File: config.mk
export PLATFORM = ihp-sg13g2
export DESIGN_NAME = lut3_loader
export DESIGN_NICKNAME = d
export VERILOG_FILES = /design/src/rtl/lut3_pkg.sv /design/src/rtl/lut3_mem.sv /design/src/rtl/lut3_loader.sv
export SDC_FILE = /design/constraint.sdc
export NUM_CORES = 1
export LEC_CHECK = 0
export BUFFER_PORTS_ARGS = -buffer_cell sg13g2_buf_1
export CAP_MARGIN = 20
export CORE_MARGIN = 24
export CORE_UTILIZATION = 45
export CTS_BUF_LIST = sg13g2_buf_2 sg13g2_buf_4 sg13g2_buf_8
export DETAILED_ROUTE_END_ITERATION = 10
export GPL_ROUTABILITY_DRIVEN = 1
export PLACE_DENSITY = 0.68
export SYNTH_ARGS = -nofsm -noshare
export SYNTH_HDL_FRONTEND = slang
export SYNTH_SLANG_ARGS = --single-unit
File: constraint.sdc
create_clock -name clk -period 1 [get_ports clk]
set_input_delay 0.05 -clock clk [delete_from_list [all_inputs] [get_ports clk]]
set_output_delay 0.05 -clock clk [all_outputs]
set_load 0.05 [all_outputs]
File: src/rtl/lut3_pkg.sv
// Shared types and constants for the serially loadable 3-input LUT.
// Included by lut3_mem and lut3_loader.
package lut3_pkg;
  localparam int TABLE_W = 8;
  localparam int CNT_W   = 4;

  localparam logic [TABLE_W-1:0] DEFAULT_TABLE = 8'h45;
  localparam logic [CNT_W-1:0]   CNT_LAST      = CNT_W'(TABLE_W - 1);
  localparam logic [CNT_W-1:0]   CNT_PAR       = CNT_W'(TABLE_W);

  typedef enum logic [1:0] {
    ST_RUN,
    ST_LOAD,
    ST_CHECK,
    ST_COMMIT
  } state_t;
endpackage

File: src/rtl/lut3_mem.sv
// Truth-table register with a registered lookup.
// The read always uses the table value held before the edge.
module lut3_mem
  import lut3_pkg::*;
#(
  parameter logic [TABLE_W-1:0] INIT = DEFAULT_TABLE
) (
  input  logic               clk,
  input  logic               rst_n,
  input  logic               we,
  input  logic [TABLE_W-1:0] wdata,
  input  logic [2:0]         addr,
  output logic               rdata
);
  logic [TABLE_W-1:0] r_table;

  always_ff @(posedge clk or negedge rst_n) begin
    if (!rst_n) begin
      r_table <= INIT;
      rdata   <= 1'b0;
    end else begin
      rdata <= r_table[addr];
      if (we) r_table <= wdata;
    end
  end
endmodule

File: src/rtl/lut3_loader.sv
// 3-input LUT whose truth table is reloaded serially (entry 0 first).
// Define LUT3_LOADER_PARITY_EN to require a 9th even-parity bit per load.
module lut3_loader
  import lut3_pkg::*;
#(
  parameter logic [TABLE_W-1:0] INIT_TABLE = DEFAULT_TABLE
) (
  input  logic clk,
  input  logic rst_n,
  input  logic cfg_start,
  input  logic cfg_valid,
  input  logic cfg_bit,
  output logic cfg_ready,
  output logic busy,
  output logic done,
  output logic err,
  input  logic A,
  input  logic B,
  input  logic C,
  output logic F
);
  state_t             r_state;
  logic [CNT_W-1:0]   r_cnt;
  logic [TABLE_W-1:0] r_shadow;
  logic               r_cfg_ready;
  logic               r_busy;
  logic               r_done;
  logic               w_accept;
  logic               w_we;

  assign w_accept  = cfg_valid & r_cfg_ready;
  assign w_we      = (r_state == ST_COMMIT);
  assign cfg_ready = r_cfg_ready;
  assign busy      = r_busy;
  assign done      = r_done;

`ifdef LUT3_LOADER_PARITY_EN
  logic r_par;
  logic r_err;
  assign err = r_err;
`else
  assign err = 1'b0;
`endif

  // Outputs are registered together with the state they describe.
  always_ff @(posedge clk or negedge rst_n) begin
    if (!rst_n) begin
      r_state     <= ST_RUN;
      r_cnt       <= '0;
      r_shadow    <= '0;
      r_cfg_ready <= 1'b0;
      r_busy      <= 1'b0;
      r_done      <= 1'b0;
`ifdef LUT3_LOADER_PARITY_EN
      r_par       <= 1'b0;
      r_err       <= 1'b0;
`endif
    end else begin
      r_done <= 1'b0;
`ifdef LUT3_LOADER_PARITY_EN
      r_err  <= 1'b0;
`endif
      case (r_state)
        ST_RUN: begin
          if (cfg_start) begin
            r_state     <= ST_LOAD;
            r_cnt       <= '0;
            r_shadow    <= '0;
            r_cfg_ready <= 1'b1;
            r_busy      <= 1'b1;
          end
        end
        ST_LOAD: begin
          if (cfg_start) begin
            r_cnt    <= '0;
            r_shadow <= '0;
          end else if (w_accept) begin
`ifdef LUT3_LOADER_PARITY_EN
            if (r_cnt == CNT_PAR) begin
              r_par       <= cfg_bit;
              r_state     <= ST_CHECK;
              r_cfg_ready <= 1'b0;
            end else begin
              r_shadow[r_cnt[2:0]] <= cfg_bit;
              r_cnt                <= r_cnt + CNT_W'(1);
            end
`else
            r_shadow[r_cnt[2:0]] <= cfg_bit;
            r_cnt                <= r_cnt + CNT_W'(1);
            if (r_cnt == CNT_LAST) begin
              r_state     <= ST_COMMIT;
              r_cfg_ready <= 1'b0;
              r_busy      <= 1'b0;
              r_done      <= 1'b1;
            end
`endif
          end
        end
`ifdef LUT3_LOADER_PARITY_EN
        ST_CHECK: begin
          if (cfg_start) begin
            r_state     <= ST_LOAD;
            r_cnt       <= '0;
            r_shadow    <= '0;
            r_cfg_ready <= 1'b1;
          end else if ((^r_shadow) == r_par) begin
            r_state <= ST_COMMIT;
            r_busy  <= 1'b0;
            r_done  <= 1'b1;
          end else begin
            r_state <= ST_RUN;
            r_busy  <= 1'b0;
            r_err   <= 1'b1;
          end
        end
`endif
        default: begin
          r_state <= ST_RUN;
        end
      endcase
    end
  end

  lut3_mem #(.INIT(INIT_TABLE)) u_mem (
    .clk   (clk),
    .rst_n (rst_n),
    .we    (w_we),
    .wdata (r_shadow),
    .addr  ({A, B, C}),
    .rdata (F)
  );
endmodule

==> results of run 1 <==
[per-stage QoR]
step | hold slack [ns] | util [%] | std cells | cell area (µm²)
after global placement | 0.261 | 50.3 | 145 | 2450
final | 0.0680 | 53.3 | 155 | 2590
after detailed placement | 0.265 | 50.3 | 145 | 2450
after floorplan | 0.147 | - | 124 | 2320
after global routing | 0.0733 | 53.3 | 155 | 2590
after CTS | 0.0671 | 52.4 | 154 | 2550
[worst paths after layout]
check	from	to	slack [ns]	cells past startpoint
min in group asynchronous	rst_n	r_state[0]$_DFFE_PN0P_	0.19	1
setup reg to reg	busy$_DFFE_PN0P_	r_shadow[1]$_DFFE_PN0P_	0.03	5
hold / removal	A	u_mem.rdata$_DFF_PN0_	0.07	2
max in group asynchronous	rst_n	r_shadow[7]$_DFFE_PN0P_	0.60	3
setup / recovery	busy$_DFFE_PN0P_	r_shadow[1]$_DFFE_PN0P_	0.03	5
hold reg to reg	r_shadow[2]$_DFFE_PN0P_	u_mem.r_table[2]$_DFFE_PN1P_	0.28	1
[logic make-up (layout without fill, tap and decap cells)]
| kind of cell | after synthesis | in the layout | synth area share, % |
|---|---|---|---|
| mux | 12 | 12 | 11.2 |
| buf+inv | 18 | 49 | 7.55 |
| compound gates | 22 | 22 | 9.13 |
| flops | 25 | 25 | 53.1 |
| simple gates | 46 | 46 | 18.7 |
| other cells | 1 | 1 | 0.315 |
[critical path: stages, from the launching register on]
cell      delay, ns
dfrbpq_2       0.20
nand3_1        0.14
buf_2          0.13
nor4_2         0.10
mux2_1         0.19
a21o_1         0.10
[cells in the final DEF, fill, tap and decap left out]
cell / Yosys / final
buf_8: 3 / 2
nand4_1: 1 / 1
nor4_2: 1 / 4
nand2b_1: 2 / 2
nor3_1: 2 / 1
a21o_1: 3 / 3
a21oi_1: 5 / 5
or2_1: 1 / 1
mux4_1: 2 / 2
nor2b_1: 3 / 3
o21ai_1: 14 / 14
buf_4: 1 / 6
mux2_1: 10 / 10
nor4_1: 6 / 3
or3_1: 1 / 1
or4_1: 1 / 1
dfrbpq_1: 25 / 23
tielo: 1 / 1
nand2_1: 19 / 19
nand3_1: 4 / 4
nor3_2: 1 / 2
buf_2: 2 / 5
and3_1: 1 / 1
dfrbpq_2: 0 / 2
and2_1: 2 / 2
inv_1: 9 / 12
buf_1: 3 / 24
nand3b_1: 1 / 1
[registers in the layout, indices dropped and copies added, names as in the netlist]
| signal | flops |
|---|---|
| busy | 1 |
| done | 1 |
| r_cnt | 4 |
| r_shadow | 8 |
| r_state | 2 |
| u_mem.r_table | 8 |
| u_mem.rdata | 1 |
[repair_timing]
| action | 4_1_cts | 5_1_grt |
|---|---|---|
| setup buffers | 1 | 1 |
| setup endpoints to repair | 6 | 10 |
| endpoints found under the hold margin | 0 | 0 |
| resized for setup | 3 | 5 |
| hold buffers | 0 | 0 |
| cloned | 0 | 0 |
| pin swaps | 1 | 6 |
[cell type report]
class	count	share of cell area (%)
sequential	25	47.3
clock inverter	3	0.629
tie	1	0.280
inverter	9	1.89
timing repair buffer	32	10.8
clock buffer	5	2.80
multi-input combinational	80	36.2
[power breakdown]
part / switching (mW) / internal (mW)
Clock: 0.215 / 0.194
Sequential: 0.000536 / 1.34
Combinational: 0.0389 / 0.0266
Total: 0.254 / 1.57
[per-layer routing]
metal / vias to the layer above / track usage (%)
Metal1: 511 / -
Metal5: - / 0
Metal3: 15 / 5.67
Metal2: 400 / 9.47
Metal4: 0 / 0
==> results.cfg, run 1 <==
[setup_path]
cp.required_ns = 1.09
setup.worst_path.end_class = flip-flop
worst-setup-path-type = reg2reg
crit_path_max_fanout = 4
worstSetupStartpointType = flip-flop
cp.arrival_ns = 1.06

[timing]
slew_violations = 0
min_period_ns = 0.969
period_share_pct = 96.9
finClkSkew_ns = 0.00416
fmaxAchievable_mhz = 1030
worstMarginPinSlew_ns = 0.226
hold_viol_final = 0
rsz0062_at_grt = yes
slew_headroom_pct = 91.0
setup_viol = 0
drv_fanout = 0
fin_ws_ns = 0.0311
tns_ns = 0

[logic_synthesis]
syn_nets = 132
syn_area_mm2 = 0.00231
synthCells = 124
synth_area_per_cell_um2 = 18.6
ys_ff_latch = 25
synthTopCellsByCount = dfrbpq_1 (25), nand2_1 (19), o21ai_1 (14), mux2_1 (10), inv_1 (9)
synth-seq-area-share_pct = 53.1
synth.largest_area_cell = dfrbpq_1
netlist.area_leader.share_pct = 53.1
synth_area_leaders = dfrbpq_1 (53%), mux2_1 (7.9%), nand2_1 (6.0%)
synth_cell_types = 27
synthFlopType = dfrbpq_1
synth_warnings = 1
yosysMostFrequentCell = dfrbpq_1

[finish]
multi_input_area_um2 = 940
regArea_mm2 = 0.00123
layout.nets = 162
fillerInstances = 289
final_layout_size_suffix_gt1_share_pct = 13.5
antenna_cells = 0
area_growth_syn_to_layout_pct = 12.5

[run]
maxCapViolCount = 0

[pwr]
total_power_mw = 1.82
leakagePower_nw = 151
peakVddDrop_v = 0.00350
powerDensity_mw_per_mm2 = 701

[floorplanning]
die-area_mm2 = 0.0143
initial_core_util_pct = 47.4
fp.dieH_um = 120
coreArea_mm2 = 0.00487
ios = 13
die_x_um = 120
fp-row-count = 18
nWellTaps = 0

[drt]
drc = 0
metal2_length_mm = 1.89
viasPerCell = 5.97
ant_nets = 0
dr.max_layer_used = Metal4
dr_wl_metal4_um = 39
wl_per_cell_um = 22.2
drtPass1Iterations = 4
dr_wl_metal3_mm = 1.51
routed_wl_mm = 3.44
vias = 926
drt_iter0_drc = 56

[grt]
grt_pass1_wl_mm = 5.75
grt_pass1_vias = 968
grt.total_usage_pct = 3.67
overflow = 0
grt_max_degree = 9
antenna_found_initial = 0

[run_status]
outcome = finished clean

[placement]
pre_cts_slack_ns = -0.00989
gp_congestion = 0.494
dp_hpwl_mm = 2.73
port_buffers = 11

[clock_network]
root_buffer = buf_4
htreeDepth = 2
cts_buffers = 5
clk_pin_slew_ns = 0.05
clk_path_buf_depth = 2
clk_latency_ns = 0.19
cts.sinks = 25
cts_tree = built

[worst_hold_path]
hp-class = in2reg
Note: power is estimated with default switching activity, not from simulation.
==> run 2: changes to the inputs <==
CTS_BUF_LIST = default   (was sg13g2_buf_2 sg13g2_buf_4 sg13g2_buf_8)
CTS_CLUSTER_DIAMETER = 50   (was default)
PLACE_DENSITY = default   (was 0.68)
clock period = 0.9 ns   (was 1 ns; I/O delays follow)
==> run 2 against run 1 <==
  * The run now ends with setup timing unresolved
  * Worst setup slack worse by 0.18 ns
  * Register-to-register slack got worse by 0.18 ns
  * Sequential power is 10% higher
  * Hold slack got worse by 0.0017 ns
  * Final area up 5.2%
  * Power increased by 11%
  * Routed wire length rose by 14%
  * Critical path depth is 1 higher
  * Global-route usage up 0.28 points
  * Clock power is 12% higher
  * Critical endpoint is now r_shadow[7]$_DFFE_PN0P_
  * Largest power group unchanged
==> results.cfg, run 2 (synthesized netlist as in run 1, its figures left out) <==
[clock_network]
cts_buffers = 5
cts_tree = built
cts.sinks = 25
clk_pin_slew_ns = 0.05
hold_buffers = 0
htreeDepth = 2
root_buffer = buf_4
clk_path_buf_depth = 2
clk_latency_ns = 0.20

[setup_path]
cp_common_cell = buf_2
crit_buf_inv = 2
cp.arrival_ns = 1.11
worstSetupStartpointType = flip-flop
setup.worst_path.end_class = flip-flop
worstReg2RegStart = r_state[0]$_DFFE_PN0P_
crit_path_max_fanout = 4
cp.required_ns = 0.97
cp_num_cells = 6
path_cells = buf_2 -> and3_1 -> nand4_1 -> buf_2 -> mux2_1 -> o21ai_1
slowest_delay_ns = 0.19
r2r_cells = 6
startpoint = r_state[0]$_DFFE_PN0P_
worst-setup-path-type = reg2reg
critical_path.top_delay_family = simple AND/OR/NAND/NOR gates
crit_path_top_delay_cell = dfrbpq_1
r2r_slack_ns = -0.14
rr_endpoint = r_shadow[7]$_DFFE_PN0P_
endpoint = r_shadow[7]$_DFFE_PN0P_

[finish]
final_layout_size_suffix_gt1_share_pct = 16.4
layout.nets = 178
area_growth_syn_to_layout_pct = 18.3
antenna_cells = 0
final_common_cell = buf_1
stdcell_count = 171
final_cell_mix = buf_1 (39), dfrbpq_1 (24), nand2_1 (17)
design_area_mm2 = 0.00273
reg_top3 = r_shadow: 8 flops, u_mem.r_table: 8 flops, r_cnt: 4 flops

[grt]
overflow = 0
antenna_found_initial = 0
grt_max_degree = 9
grt.total_usage_pct = 3.95
grt_pass1_wl_mm = 6.23
grt_pass1_vias = 1008

[pwr]
switching_share_pct = 14.2
power_frac_clock_pct = 22.7
total_power_mw = 2.02
leakagePower_nw = 143
powerDensity_mw_per_mm2 = 740
pwr-share-comb_pct = 3.3
peakVddDrop_v = 0.00440
seqPwrFrac_pct = 74.0
p_int_mw = 1.73
p_switching_mw = 0.286

[drt]
drt_iter0_drc = 61
dr_wl_metal4_um = 93
routed_wl_mm = 3.91
dr_wl_metal3_mm = 1.61
metal2_length_mm = 2.21
viasPerCell = 5.82
vias = 996
drc = 0
wl_per_cell_um = 22.8
ant_nets = 0
drtPass1Iterations = 4

[run]
maxCapViolCount = 0

[floorplanning]
initial_core_util_pct = 47.4
die_x_um = 120
nWellTaps = 0
die-area_mm2 = 0.0143
fp-row-count = 18
coreArea_mm2 = 0.00487
ios = 13
fp.dieH_um = 120

[timing]
setup_viol = 13
slew_violations = 0
slew_headroom_pct = 90.9
fmaxAchievable_mhz = 957
hold_viol_final = 0
worstMarginPinSlew_ns = 0.227
rsz0062_at_grt = yes
finClkSkew_ns = 0.00934
whs_ns = 0.0664
min_period_ns = 1.04
fin_ws_ns = -0.145
period_share_pct = 116
drv_fanout = 0
tns_ns = -1.09

[placement]
dp_cells = 156
gp_congestion = 0.499
dpl_cell_area_mm2 = 0.00250
port_buffers = 11
dp_hpwl_mm = 2.93

[run_status]
violations = setup timing
outcome = complete, but fails checks

[worst_hold_path]
hp-class = in2reg
[run 2: worst min-delay path by stage]
| stage | slack (ns) | cells past startpoint | endpoint | start |
|---|---|---|---|---|
| floorplan | 0.14 | 0 | done$_DFF_PN0_ | rst_n |
| global placement | 0.25 | 2 | u_mem.rdata$_DFF_PN0_ | A |
| detailed placement | 0.26 | 2 | u_mem.rdata$_DFF_PN0_ | A |
| CTS | 0.06 | 2 | u_mem.rdata$_DFF_PN0_ | A |
| global route | 0.07 | 2 | u_mem.rdata$_DFF_PN0_ | A |
| finish | 0.07 | 2 | u_mem.rdata$_DFF_PN0_ | A |
[run 2: area by class of cell]
class | instances | area, µm²
Fill cell | 285 | 2140
Sequential cell | 25 | 1230
Multi-Input combinational cell | 80 | 987
Timing Repair Buffer | 48 | 370
Clock buffer | 5 | 72.6
Inverter | 9 | 49.0
Clock inverter | 3 | 16.3
Tie cell | 1 | 7.26
[run 2: metrics by stage]
step,utilization (%),worst slack [ns]
4_1_cts,54.5,-0.0697
6_report,56.1,-0.145
3_5_place_dp,51.3,-0.0778
2_1_floorplan,-,-0.139
3_3_place_gp,51.3,-0.0559
5_1_grt,56.1,-0.227
[run 2: metal layers]
metal / vias up / part of all wire [%] / global-route usage (%)
Metal5: - / 0 / 0
Metal4: 0 / 2.4 / 0
Metal3: 16 / 41 / 6.05
Metal2: 438 / 56 / 10.3
Metal1: 542 / - / -
[run 2: power by group through the flow]
stage | clock (mW) | sequential [mW] | combinational (mW)
after global routing | 0.511 | 1.49 | 0.0723
after CTS | 0.471 | 1.49 | 0.0667
after global placement | 0 | 1.51 | 0.0642
final | 0.458 | 1.49 | 0.0659
after floorplan | 0 | 1.52 | 0.0289
after detailed placement | 0 | 1.51 | 0.0665
[run 2: worst reg2reg max path, stage delays in order (launching register included)]
cell      delay, ns
dfrbpq_1       0.19
buf_2          0.07
and3_1         0.13
nand4_1        0.16
buf_2          0.15
mux2_1         0.13
o21ai_1        0.08
[run 2: repair_timing]
item / 4_1_cts / 5_1_grt
pin swaps: 2 / 3
setup buffers: 3 / 5
endpoints found under the hold margin: 0 / 0
resized for setup: 6 / 10
setup endpoints to repair: 12 / 23
